**src/rtl/wb4_to_pi1.sv**
```systemverilog
// Wishbone B4 pipelined slave that masters a PI1 bus: requests are queued in a small FIFO,
// issued one at a time on PI1, and acknowledged in order back to the Wishbone initiator.
//
// state   | meaning
// IDLE    | no PI1 transfer in flight; leaves as soon as a request is queued or being pushed
// REQ     | head request driven on PI1, waiting for rdy to accept it (head popped on accept)
// RESP    | PI1 op is NOOP, waiting for the completion cycle (rdy) to capture read data
module wb4_to_pi1 #(
  parameter int ARCHBITSZ = 32,
  parameter int FIFODEPTH = 4
) (
  input  logic                                      clk_i,
  input  logic                                      rst_i,
  input  logic                                      wb4_cyc_i,
  input  logic                                      wb4_stb_i,
  input  logic                                      wb4_we_i,
  input  logic [ARCHBITSZ-1:0]                      wb4_addr_i,
  input  logic [ARCHBITSZ-1:0]                      wb4_data_i,
  input  logic [ARCHBITSZ/8-1:0]                    wb4_sel_i,
  output logic                                      wb4_stall_o,
  output logic                                      wb4_ack_o,
  output logic [ARCHBITSZ-1:0]                      wb4_data_o,
  output logic [1:0]                                pi1_op_o,
  output logic [ARCHBITSZ-$clog2(ARCHBITSZ/8)-1:0]  pi1_addr_o,
  output logic [ARCHBITSZ-1:0]                      pi1_data_o,
  input  logic [ARCHBITSZ-1:0]                      pi1_data_i,
  output logic [ARCHBITSZ/8-1:0]                    pi1_sel_o,
  input  logic                                      pi1_rdy_i
);

  localparam int LSB = $clog2(ARCHBITSZ/8);
  localparam int AW  = ARCHBITSZ - LSB;
  localparam int SW  = ARCHBITSZ/8;
  localparam int PW  = $clog2(FIFODEPTH);

  localparam logic [PW:0] PTR_ONE = 1;
  localparam logic [1:0]  OP_NOOP = 2'd0;
  localparam logic [1:0]  OP_WR   = 2'd1;
  localparam logic [1:0]  OP_RD   = 2'd2;

  typedef enum logic [1:0] {
    ST_IDLE,
    ST_REQ,
    ST_RESP
  } state_t;

  state_t state, state_next;

  logic                 fifo_we   [FIFODEPTH];
  logic [AW-1:0]        fifo_addr [FIFODEPTH];
  logic [ARCHBITSZ-1:0] fifo_data [FIFODEPTH];
  logic [SW-1:0]        fifo_sel  [FIFODEPTH];

  logic [PW:0]          wr_ptr, rd_ptr;
  logic [PW-1:0]        wr_idx, rd_idx;
  logic                 fifo_empty, fifo_full;
  logic                 push, pop, completion;
  logic                 abandon;
  logic                 cur_we;
  logic                 ack_q;
  logic [ARCHBITSZ-1:0] ack_data_q;
  logic [AW-1:0]        word_addr;

  logic                 head_we;
  logic [AW-1:0]        head_addr;
  logic [ARCHBITSZ-1:0] head_data;
  logic [SW-1:0]        head_sel;

  assign wr_idx     = wr_ptr[PW-1:0];
  assign rd_idx     = rd_ptr[PW-1:0];
  assign fifo_empty = (wr_ptr == rd_ptr);
  assign fifo_full  = (wr_ptr[PW] != rd_ptr[PW]) && (wr_idx == rd_idx);

  // Stall uses only registered state, so a pop in the same cycle never frees a slot early.
  assign wb4_stall_o = fifo_full | rst_i | abandon;
  assign push        = wb4_cyc_i & wb4_stb_i & ~wb4_stall_o;
  assign pop         = (state == ST_REQ) & pi1_rdy_i;
  assign completion  = (state == ST_RESP) & pi1_rdy_i;
  assign word_addr   = AW'(wb4_addr_i >> LSB);

  assign head_we   = fifo_we[rd_idx];
  assign head_addr = fifo_addr[rd_idx];
  assign head_data = fifo_data[rd_idx];
  assign head_sel  = fifo_sel[rd_idx];

  always_ff @(posedge clk_i) begin
    if (push) begin
      fifo_we[wr_idx]   <= wb4_we_i;
      fifo_addr[wr_idx] <= word_addr;
      fifo_data[wr_idx] <= wb4_data_i;
      fifo_sel[wr_idx]  <= wb4_sel_i;
    end
  end

  always_ff @(posedge clk_i) begin
    if (rst_i) begin
      wr_ptr <= '0;
      rd_ptr <= '0;
    end else begin
      if (push) wr_ptr <= wr_ptr + PTR_ONE;
      if (pop)  rd_ptr <= rd_ptr + PTR_ONE;
    end
  end

  always_ff @(posedge clk_i) begin
    if (rst_i) state <= ST_IDLE;
    else       state <= state_next;
  end

  always_comb begin
    state_next = state;
    case (state)
      ST_IDLE: if (!fifo_empty || push) state_next = ST_REQ;
      ST_REQ:  if (pi1_rdy_i)           state_next = ST_RESP;
      ST_RESP: if (pi1_rdy_i)           state_next = ST_IDLE;
      default:                          state_next = ST_IDLE;
    endcase
  end

  // Abandon lasts until every queued and in-flight PI1 op has drained; their acks are dropped.
  always_ff @(posedge clk_i) begin
    if (rst_i) begin
      abandon <= 1'b0;
    end else if (abandon) begin
      abandon <= !(fifo_empty && state == ST_IDLE);
    end else begin
      abandon <= !wb4_cyc_i && (!fifo_empty || state != ST_IDLE);
    end
  end

  always_ff @(posedge clk_i) begin
    if (rst_i) begin
      cur_we     <= 1'b0;
      ack_q      <= 1'b0;
      ack_data_q <= '0;
    end else begin
      if (pop) cur_we <= head_we;
      ack_q      <= completion & wb4_cyc_i & ~abandon;
      ack_data_q <= (completion && wb4_cyc_i && !abandon && !cur_we) ? pi1_data_i : '0;
    end
  end

  assign wb4_ack_o  = ack_q & ~rst_i;
  assign wb4_data_o = rst_i ? '0 : ack_data_q;

  always_comb begin
    pi1_op_o   = OP_NOOP;
    pi1_addr_o = '0;
    pi1_data_o = '0;
    pi1_sel_o  = '0;
    if (state == ST_REQ && !rst_i) begin
      pi1_op_o   = head_we ? OP_WR : OP_RD;
      pi1_addr_o = head_addr;
      pi1_data_o = head_data;
      pi1_sel_o  = head_sel;
    end
  end

endmodule

```
**config.mk**
```make
export PLATFORM = ihp-sg13g2
export DESIGN_NAME = wb4_to_pi1
export DESIGN_NICKNAME = d
export VERILOG_FILES = /design/src/rtl/wb4_to_pi1.sv
export SDC_FILE = /design/constraint.sdc
export NUM_CORES = 1
export LEC_CHECK = 0
export ABC_AREA = 0
export BUFFER_PORTS_ARGS = -buffer_cell sg13g2_buf_2
export CAP_MARGIN = 30
export CELL_PAD_IN_SITES_DETAIL_PLACEMENT = 2
export CELL_PAD_IN_SITES_GLOBAL_PLACEMENT = 2
export CORE_MARGIN = 22
export CORE_UTILIZATION = 39
export DETAILED_ROUTE_END_ITERATION = 16
export PLACE_DENSITY = 0.77
export RECOVER_POWER = 25
export SETUP_SLACK_MARGIN = 0.1
export SYNTH_ARGS = -nofsm -noshare
export SYNTH_HDL_FRONTEND = slang
export SYNTH_SLANG_ARGS = --single-unit
```
**constraint.sdc**
```tcl
create_clock -name clk_i -period 1.3 [get_ports clk_i]
set_clock_uncertainty 0.15 [all_clocks]
set_input_delay 0 -clock clk_i [delete_from_list [all_inputs] [get_ports clk_i]]
set_output_delay 0 -clock clk_i [all_outputs]
set_load 0.02 [all_outputs]
```
Word-level counts from Yosys, hierarchy flattened
Memory sizes are Yosys's and may differ from the RTL's. A register that Yosys moved wholly into a read port is not among the register bits.
Index checks and enable logic that the tools add are counted.
{"block": "classes", "add_sub_neg": 2, "eq_ne": 8, "n_mux": 21, "bitwise": 13, "n_reduce_logical": 19}
{"cell": "two-way mux 32 bit", "count": 2}
{"cell": "two-way mux 30 bit", "count": 1}
{"cell": "two-way mux 2 bit", "count": 13}
{"cell": "AND 1 bit", "count": 7}
{"cell": "logical AND 1 bit", "count": 7}
{"cell": "adder 3 x 1 -> 3 bit, second input constant", "count": 2}
{"cell": "zero test 1 bit", "count": 6}
{"cell": "!= test 2 bit, second input constant", "count": 3}
{"cell": "case mux 2 bit (3 select lines)", "count": 1}
{"cell": "two-way mux 4 bit", "count": 1}
{"cell": "NOT 1 bit", "count": 4}
{"cell": "== test 3 bit", "count": 1}
{"cell": "two-way mux 1 bit", "count": 3}
{"cell": "AND reduction 3 bit", "count": 1}
{"cell": "== test 2 x 1 -> 1 bit, second input constant", "count": 1}
{"cell": "== test 2 bit", "count": 1}
{"cell": "== test 2 bit, second input constant", "count": 1}
{"cell": "zero test 2 bit", "count": 1}
{"cell": "logical OR 1 bit", "count": 2}
{"cell": "OR 1 bit", "count": 2}
{"cell": "nonzero test 2 bit", "count": 1}
{"cell": "OR reduction 2 bit", "count": 1}
{"cell": "!= test 1 bit", "count": 1}
{"block": "totals", "regBits": 43, "ram_bits": 268, "inputBits": 106, "output_inout_bits": 102, "wordCells": 74, "memories": 4}
{"memory": "fifo_data", "depth": 4, "width": 32, "read_ports": 1, "rd_ports_with_merged_regs": 1, "wr": 1, "line_no": "51", "text": "logic [ARCHBITSZ-1:0] fifo_data [FIFODEPTH];"}
{"memory": "fifo_addr", "depth": 4, "width": 30, "read_ports": 1, "rd_ports_with_merged_regs": 1, "wr": 1, "line_no": "50", "text": "logic [AW-1:0] fifo_addr [FIFODEPTH];"}
{"memory": "fifo_sel", "depth": 4, "width": 4, "read_ports": 1, "rd_ports_with_merged_regs": 1, "wr": 1, "line_no": "52", "text": "logic [SW-1:0] fifo_sel [FIFODEPTH];"}
{"memory": "fifo_we", "depth": 4, "width": 1, "read_ports": 1, "rd_ports_with_merged_regs": 1, "wr": 1, "line_no": "49", "text": "logic fifo_we [FIFODEPTH];"}

Logic depth before layout (Yosys ltp)
Gate-level depths: netlist (run 1).
{"block": "logic_depth", "ltp_word": 9, "ltp_mapped": 8, "mapped_depth_nobuf": 4}

Least setup slack after synthesis (run 1)
No wires, ideal clock.
{"block": "synth_timing", "kind": "register -> register", "from": "register wr_ptr[0]", "to": "memory fifo_addr[3][10] (netlist bit)", "setup_time_ns": 0.122, "t_arrival_ns": 1.074, "required_ns": 1.028, "slack_ns": -0.046, "path_stages_with_launch": 9, "n_path_buf": 4, "synth_period_minus_slack_ns": 1.346, "cell_sequence": "dfrbpq_1 -> xnor2_1 -> and3_1 -> buf_8 -> nor4_2 -> buf_8 -> buf_16 -> buf_16 -> mux2_1"}
{"block": "synth_via", "elab_chain_cells": 8}
{"item": "start, declared", "line_no": "54", "text": "logic [PW:0] wr_ptr, rd_ptr;"}
{"item": "start signal, assigned", "line_no": "100", "text": "if (push) wr_ptr <= wr_ptr + PTR_ONE;"}
{"item": "== test 2 bit", "line_no": "72", "text": "assign fifo_full = (wr_ptr[PW] != rd_ptr[PW]) && (wr_idx == rd_idx);"}
{"item": "logical AND 1 bit", "line_no": "72"}
{"item": "OR 1 bit (2 in a row)", "line_no": "75", "text": "assign wb4_stall_o = fifo_full | rst_i | abandon;"}
{"item": "NOT 1 bit", "line_no": "76", "text": "assign push = wb4_cyc_i & wb4_stb_i & ~wb4_stall_o;"}
{"item": "AND 1 bit", "line_no": "76"}
{"item": "two-way mux 1 bit", "line_no": "87", "text": "if (push) begin"}
{"item": "two-way mux 1 bit (implied by the code)", "line_no": "89", "text": "fifo_addr[wr_idx] <= word_addr;"}
{"item": "end, declared", "line_no": "50"}
Several ways; a longest one is shown, not always the timed one.

Final worst setup path (run 1)
{"block": "layout_timing", "from": "register abandon", "to": "memory fifo_addr[1][26] (netlist bit)"}
{"block": "layout_via", "elab_chain_cells": 5}
{"item": "start, declared", "line_no": "58", "text": "logic abandon;"}
{"item": "start signal, assigned", "line_no": "125", "text": "abandon <= !(fifo_empty && state == ST_IDLE);"}
{"item": "start signal, assigned", "line_no": "127", "text": "abandon <= !wb4_cyc_i && (!fifo_empty || state != ST_IDLE);"}
{"item": "OR 1 bit", "line_no": "75"}
{"item": "NOT 1 bit", "line_no": "76"}
{"item": "AND 1 bit", "line_no": "76"}
{"item": "two-way mux 1 bit", "line_no": "87"}
{"item": "two-way mux 1 bit (implied by the code)", "line_no": "89"}
Every way passes these cells.

==> impl_metrics.tcl, run 1 <==
set metrics [dict create \
    ant_nets 0 \
    rsz0062_at_grt "yes" \
    power_density_mw_per_mm2 862 \
    path_clk_slew_ns 0.03 \
    vdd_drop_max_mv 19.7 \
    synth_area_mm2 0.0260 \
    drv_fanout 0 \
    maxCapViolCount 0 \
    crit_path_end_kind "register" \
    power.total_mw 32.3 \
    io_pins 208 \
    wl_metal2_um 34500 \
    ys_top_cells_by_area "dfrbpq_1, mux2_1, mux4_1" \
    dieArea_mm2 0.0912 \
    reg2reg_slack_ns -0.17 \
    synth_warnings 1 \
    p_leak_nw 2170 \
    max_slew_margin_pct 89.3 \
    grt_max_degree 9 \
    antenna_cells 0 \
    cts_tree "built" \
    n_tap_cell 0 \
    hold_class "in2reg" \
    grt_usage_pct 7.83 \
    synth_top_area_share_pct 59.1 \
    cp-start-kind "register" \
    synth-seq-cells 313 \
    final_hold_viol_count 0 \
    layout.nets 1795 \
    die_h_um 302 \
    critPathKind "reg2reg" \
    die_w_um 302 \
    routedWlPerCell_um 34.2 \
    drt-total-wl_um 57700 \
    finalSetupViolCount 340 \
    clk_latency_ns 0.32 \
    synth-seq-area-share_pct 59.1 \
    worstPathRequired_ns 1.35 \
    syn2layout_area_growth_pct 44.5 \
    synth_top_area_cell "dfrbpq_1" \
    final_core_util_pct 56.6 \
    numPortBuffers 205 \
    finalCriticalPeriod_ns 1.47 \
    start_util_pct 39.2 \
    cts-root-buf "buf_8" \
    routed-wl-metal4_um 355 \
    antenna_found_initial 0 \
    cts_made_buffers 49 \
    place_congestion 0.508 \
    worstPathArrival_ns 1.51 \
    outcome "finished, violations left" \
    synth_top_flop_cell "dfrbpq_1" \
    top_layer_used "Metal4" \
    htree_levels 3 \
    setup_slack_ns -0.165 \
    dp.final_hpwl_um 39300 \
    wl_metal3_um 22900 \
    yosysMostFrequentCell "dfrbpq_1" \
    gr-total-overflow 0 \
    max_clock_freq_ghz 0.683 \
    core-area_mm2 0.0663 \
    drtIter0Drc 289 \
    layout-drive-gt1-share_pct 26.9 \
    synthCells 904 \
    synthTopCellsByCount "dfrbpq_1, mux2_1, nor2b_1, mux4_1, and2_1" \
    drcViolationCount 0 \
    cts_buffer_depth 3 \
    maxSlewViolCount 0 \
    avgSynthCellArea_um2 28.7 \
    drt_first_pass_iters 4 \
    grt_pass1_wl_um 82200 \
    yosys.cell_types.count 27 \
    grt_pass1_vias 10500 \
    rows 68 \
    worst-path-max-fanout 5 \
    viasPerCell 5.38 \
    failed_checks "setup timing" \
    clock-sinks 313 \
    fin_crit_sh_pct 113 \
    tightest_slew_ns 0.267 \
    vias 9081 \
]
==> sequential cells by signal (all words and copies together) (netlist names), named ones only <==
| signal | flops |
|---|---|
| fifo_data | 128 |
| fifo_addr | 120 |
| ack_data_q | 32 |
| fifo_sel | 16 |
| fifo_we | 4 |
| rd_ptr | 3 |
| wr_ptr | 3 |
| state | 2 |
| abandon | 1 |
| ack_q | 1 |
| cur_we | 1 |
==> worst paths after layout <==
kind | from | endpoint | cells after the start
worst max-delay path | abandon | fifo_addr[1][26] | 8
worst min-delay path | pi1_data_i[6] | ack_data_q[6] | 3
worst max register to register | abandon | fifo_addr[1][26] | 8
worst min register to register | fifo_data[0][29] | fifo_data[0][29] | 1
==> kinds of logic after synthesis <==
logic type / synth area share (%)
AO/OA/AOI/OAI: 0.105
XOR/XNOR: 0.335
multiplexers: 28.8
buffers and inverters: 5.49
AND/OR/NAND/NOR: 6.15
other: 0.0280
flip-flops: 59.1
==> placed cells by master, fill, tap and decap left out, types with 2 or more instances in the layout <==
cell type,Yosys,routed
buf_8,19,55
mux4_1,67,67
nand2_2,0,3
buf_2,12,206
buf_16,14,113
and2_1,32,31
nor2_2,1,2
buf_1,17,55
xnor2_1,5,5
nor2b_1,103,64
nand3b_1,2,2
buf_4,6,9
nor2b_2,0,39
mux2_1,263,263
dfrbpq_1,313,303
inv_1,4,5
nor2_1,11,10
nand2_1,8,5
dfrbpq_2,0,10
mux2_2,8,8
dlygate4sd3_1,0,101
tiehi,1,313
nor4_2,5,5
nor3_1,4,4
a21oi_1,3,2
==> critical path, cell delays in order (launching register included) <==
cell,delay (ns)
dfrbpq_2,0.18
nor2_2,0.06
nand3_1,0.10
buf_4,0.12
nor4_2,0.19
buf_2,0.17
buf_8,0.10
buf_1,0.09
mux2_1,0.17
==> final cells by class <==
class	instances	area, µm²
clock inverter	1	5.44
timing repair buffer	490	8410
inverter	4	21.8
multi-input combinational	518	9360
fill	3457	28800
clock buffer	50	2070
sequential	313	15400
tie	313	2270
==> stage by stage <==
stage	cell area (µm²)	setup TNS, ns	worst slack (ns)	hold slack, ns	std cells
after floorplan	28200	0	0.0127	-0.0635	1216
after global placement	30600	-13.18	-0.104	0.000225	1482
after detailed placement	30600	-28.66	-0.382	0.00384	1484
after CTS	36500	-22.09	-0.121	-0.264	1670
after global routing	37500	-52.59	-0.224	0.0260	1689
final	37500	-28.70	-0.165	0.0714	1689
==> where the power goes <==
| part | total (mW) | internal [mW] | switching, mW |
|---|---|---|---|
| clock | 7.91 | 5.08 | 2.83 |
| sequential | 18.3 | 17.2 | 1.10 |
| combinational | 6.11 | 4.24 | 1.87 |
| total | 32.3 | 26.5 | 5.80 |
==> per-layer routing <==
layer   global-route usage [%]  vias up
Metal1                       -     4816
Metal2                    20.6     4237
Metal3                    11.7       28
Metal4                       0        0
Metal5                       0        -
==> repair_timing <==
| item | in CTS | in global routing |
|---|---|---|
| endpoints found under the hold margin | 310 | 4 |
| resized for setup | 170 | 105 |
| hold buffers | 102 | 1 |
| setup endpoints to repair | 369 | 382 |
| setup buffers | 33 | 19 |
| pin swaps | 9 | 41 |
Power figures use the tool's default switching activity.
==> run 2: changes to the inputs <==
Settings changed: CORE_UTILIZATION 39 to 40, PLACE_DENSITY 0.77 to 0.76.
Clock period 1.3 ns to 1.6 ns, I/O delays scaled along.
==> impl_metrics.tcl, run 2 (synthesized netlist as in run 1, its figures left out) <==
set metrics [dict create \
    outcome "complete, no violations" \
    intPower_mw 21.1 \
    worst-path-max-fanout 8 \
    design_area_mm2 0.0344 \
    cts_buffer_depth 3 \
    drt-total-wl_um 52300 \
    place_area_mm2 0.0297 \
    numPortBuffers 205 \
    die_w_um 299 \
    routedWlPerCell_um 31.8 \
    layout_common_cells "tiehi, dfrbpq_1, mux2_1, buf_2, dlygate4sd3_1" \
    worstPathRequired_ns 1.63 \
    vdd_drop_max_mv 9.35 \
    final_core_util_pct 53.4 \
    syn2layout_area_growth_pct 32.5 \
    die_h_um 299 \
    maxCapViolCount 0 \
    pwr-share-clk_pct 25.1 \
    max_slew_margin_pct 90.9 \
    p_sw_share_pct 17.4 \
    p_switching_mw 4.44 \
    p_seq_share_pct 58.1 \
    core-area_mm2 0.0644 \
    largest_reg_flops 128 \
    rsz0062_at_grt "yes" \
    finalCriticalPeriod_ns 1.48 \
    hold_class "in2reg" \
    dp.final_hpwl_um 37600 \
    crit_path_end_kind "register" \
    cts-root-buf "buf_8" \
    clk_latency_ns 0.30 \
    critPathKind "reg2reg" \
    worstPathArrival_ns 1.51 \
    p_leak_nw 2130 \
    n_tap_cell 0 \
    antenna_cells 0 \
    drv_fanout 0 \
    max_flop_register "fifo_data" \
    crit_slowest_cell "dfrbpq_1" \
    ant_nets 0 \
    final_common_cell "tiehi" \
    htree_levels 3 \
    cts_made_buffers 49 \
    path_cells "nor2_2, nand3_1, buf_4, nor4_2, buf_2, buf_8, buf_8, buf_2, mux2_1" \
    p_comb_share_pct 16.8 \
    gr-total-overflow 0 \
    fill_cells 3595 \
    antenna_found_initial 0 \
    drcViolationCount 0 \
    multi_input_area_mm2 0.00923 \
    power_density_mw_per_mm2 741 \
    reg2reg_slack_ns 0.12 \
    finalSetupViolCount 0 \
    path_clk_slew_ns 0.03 \
    critPathTopFamily "buffers and inverters" \
    fin_crit_sh_pct 92.7 \
    dieArea_mm2 0.0893 \
    grt_max_degree 9 \
    maxSlewViolCount 0 \
    drt_first_pass_iters 4 \
    io_pins 208 \
    cts_tree "built" \
    reg_top3 "fifo_data x128, fifo_addr x120, ack_data_q x32" \
    clock-sinks 313 \
    cp_num_buf_inv 5 \
    tightest_slew_ns 0.229 \
    grt_usage_pct 7.58 \
    max_clock_freq_ghz 0.674 \
    final-seq-area_mm2 0.0153 \
    place_congestion 0.506 \
    grt_pass1_wl_um 78600 \
    post-place-ws_ns 0.00357 \
    cp-start-kind "register" \
    layout.nets 1749 \
    layout-drive-gt1-share_pct 21.7 \
    vias 8695 \
    grt_pass1_vias 10200 \
    critPathMaxStageDelay_ns 0.19 \
    setup_slack_ns 0.117 \
    viasPerCell 5.29 \
    rows 67 \
    final_hold_viol_count 0 \
    fin_setup_tns_ns 0 \
    drtIter0Drc 272 \
    start_util_pct 40.3 \
]
run 2: changes by cell type in the layout (fill, tap and decap cells not counted), moves of 4 or more:
cell	previous run	this run
dfrbpq_1	303	310
nor2b_1	64	97
buf_16	113	42
dfrbpq_2	10	3
buf_1	55	61
nor2b_2	39	6
dlygate4sd3_1	101	106
buf_4	9	25
buf_8	55	51
run 2: routing by layer:
metal	part of all wire (%)	wire (µm)	global-route usage, %	vias up
Metal1	-	-	-	4729
Metal2	60	31300	20.0	3938
Metal3	40	20700	11.3	28
Metal4	0.59	307	0	0
Metal5	0	0	0	-
run 2: worst min-delay path: stages:
cell	delay [ns]
dlygate4sd3_1	0.36
buf_2	0.08
and2_1	0.06
run 2: area by class of cell:
type / count / share of cell area, %
clock buffers: 50 / 6.02
clock inverters: 1 / 0.0158
inverters: 4 / 0.0738
multi-input cells: 518 / 26.8
flip-flops and latches: 313 / 44.6
tie cells: 313 / 6.60
repair buffers: 444 / 15.9
run 2: power groups by stage:
| stage | Clock [mW] | Combinational, mW | Sequential (mW) |
|---|---|---|---|
| after floorplan | 0 | 3.20 | 14.6 |
| after global placement | 0 | 3.85 | 14.8 |
| after detailed placement | 0 | 3.92 | 14.9 |
| after CTS | 6.51 | 4.21 | 14.8 |
| after global routing | 6.78 | 4.61 | 15.0 |
| final | 6.40 | 4.29 | 14.8 |
run 2: per-stage QoR:
step                power, mW  hold WS, ns  std cells
floorplan                17.8      -0.0635       1216
global placement         18.7     0.000731       1464
detailed placement       18.8      0.00359       1464
CTS                      25.6       0.0119       1629
global route             26.4       0.0265       1643
finish                   25.5       0.0750       1643
run 2: repair_timing:
action                                  4_1_cts  5_1_grt
setup buffers                                 8       14
hold buffers                                106        0
pin swaps                                     4        8
resized for setup                            66       81
endpoints found under the hold margin       312        0
endpoints found under the setup margin      279      297
run 2: path summary, 6_finish.rpt:
check	from	endpoint	cells past startpoint
setup reg to reg	abandon	fifo_addr[1][23]	9
setup / recovery	abandon	fifo_addr[1][23]	9
hold reg to reg	fifo_addr[1][1]	fifo_addr[1][1]	1
hold / removal	pi1_data_i[30]	ack_data_q[30]	3
==> run 3: changes to the inputs <==
Settings changed: MAX_ROUTING_LAYER set to Metal4.
==> impl_metrics.tcl, run 3 (synthesized netlist as in run 1, its figures left out) <==
set metrics [dict create \
    outcome "complete, no violations" \
    dp.cells 1464 \
    grt_max_degree 9 \
    gr-total-overflow 0 \
    core-area_mm2 0.0644 \
    htree_levels 3 \
    crit_path_end_kind "register" \
    cts_tree "built" \
    p_seq_share_pct 58.1 \
    layout_common_cells "tiehi, dfrbpq_1, mux2_1, buf_2, dlygate4sd3_1" \
    layout-drive-gt1-share_pct 21.7 \
    path_cells "nor2_2, nand3_1, buf_4, nor4_2, buf_2, buf_8, buf_8, buf_2, mux2_1" \
    grt_pass1_wl_um 78800 \
    numPortBuffers 205 \
    critPathMaxStageDelay_ns 0.19 \
    holdWs_ns 0.0763 \
    antenna_found_initial 0 \
    worstPathArrival_ns 1.51 \
    drtIter0Drc 263 \
    final_common_cell "tiehi" \
    drcViolationCount 0 \
    routedWlPerCell_um 31.9 \
    crit_slowest_cell "dfrbpq_1" \
    p_sw_share_pct 17.4 \
    clk_latency_ns 0.30 \
    max_slew_margin_pct 90.9 \
    maxCapViolCount 0 \
    maxSlewViolCount 0 \
    p_leak_nw 2130 \
    pwr-share-clk_pct 25.1 \
    syn2layout_area_growth_pct 32.5 \
    worstPathRequired_ns 1.63 \
    reg_top3 "fifo_data x128, fifo_addr x120, ack_data_q x32" \
    power.total_mw 25.5 \
    hold_class "in2reg" \
    setup_slack_ns 0.120 \
    critPathKind "reg2reg" \
    fin_setup_tns_ns 0 \
    design_area_mm2 0.0344 \
    vdd_drop_max_mv 9.27 \
    cts-root-buf "buf_8" \
    clock-sinks 313 \
    finalCriticalPeriod_ns 1.48 \
    post-place-ws_ns 0.00357 \
    largest_reg_flops 128 \
    rows 67 \
    fin_crit_sh_pct 92.5 \
    die_h_um 299 \
    p_switching_mw 4.43 \
    n_tap_cell 0 \
    path_clk_slew_ns 0.03 \
    wl_metal2_um 31400 \
    drt-total-wl_um 52400 \
    io_pins 208 \
    intPower_mw 21.1 \
    dp.final_hpwl_um 37600 \
    tightest_slew_ns 0.227 \
    start_util_pct 40.3 \
    max_clock_freq_ghz 0.676 \
    p_comb_share_pct 16.8 \
    ant_nets 0 \
    routed-wl-metal4_um 56 \
    final_hold_viol_count 0 \
    max_flop_register "fifo_data" \
    final_cell_count_no_fill 1643 \
    grt_usage_pct 10.5 \
    die_w_um 299 \
    grt_pass1_vias 10300 \
    rsz0062_at_grt "yes" \
    cts_buffer_depth 3 \
    layout.nets 1749 \
    cts_made_buffers 49 \
    cp-start-kind "register" \
    dieArea_mm2 0.0893 \
    worst-path-max-fanout 8 \
    place_area_mm2 0.0297 \
    viasPerCell 5.32 \
    antenna_cells 0 \
    drt_first_pass_iters 4 \
    place_congestion 0.626 \
    drv_fanout 0 \
    finalSetupViolCount 0 \
    final_core_util_pct 53.4 \
    power_density_mw_per_mm2 741 \
    wl_metal3_um 20900 \
    vias 8736 \
]
-- run 3: cell counts in the layout (fill, tap and decap cells not counted) --
Identical to the previous run, type by type.
-- run 3: worst paths after layout --
check                   from               end  slack [ns]  cells past startpoint
min           pi1_data_i[30]    ack_data_q[30]        0.08                      3
max reg2reg          abandon  fifo_addr[1][23]        0.12                      9
min reg2reg  fifo_addr[1][1]   fifo_addr[1][1]        0.16                      1
max                  abandon  fifo_addr[1][23]        0.12                      9
-- run 3: layer usage --
metal	track usage [%]	part of all wire, %	vias up
Metal1	-	-	4730
Metal2	19.9	60	3990
Metal3	11.3	40	16
Metal4	0.0625	0.11	0
Metal5	-	0	-
-- run 3: area by class of cell --
| type | count | area, µm² |
|---|---|---|
| Multi-Input combinational cell | 518 | 9230 |
| Clock inverter | 1 | 5.44 |
| Timing Repair Buffer | 444 | 5470 |
| Clock buffer | 50 | 2070 |
| Tie cell | 313 | 2270 |
| Sequential cell | 313 | 15300 |
| Inverter | 4 | 25.4 |
| Fill cell | 3595 | 30000 |
-- run 3: power groups by stage --
stage          Combinational [mW]  Clock (mW)  Sequential, mW
2_1_floorplan                3.20           0            14.6
3_3_place_gp                 3.85           0            14.8
3_5_place_dp                 3.92           0            14.9
4_1_cts                      4.21        6.51            14.8
5_1_grt                      4.61        6.78            15.0
6_report                     4.29        6.40            14.8
-- run 3: what timing repair did --
item,4_1_cts,5_1_grt
setup endpoints to repair,279,296
resized for setup,66,81
setup buffers,8,14
endpoints found under the hold margin,312,0
pin swaps,4,7
hold buffers,106,0
-- run 3: worst max-delay path, delay by kind of cell (launching register included) --
kind	cells	cell delay [ns]
buffers and inverters	5	0.51
AND/OR/NAND/NOR	3	0.35
flip-flops	1	0.19
multiplexers	1	0.16
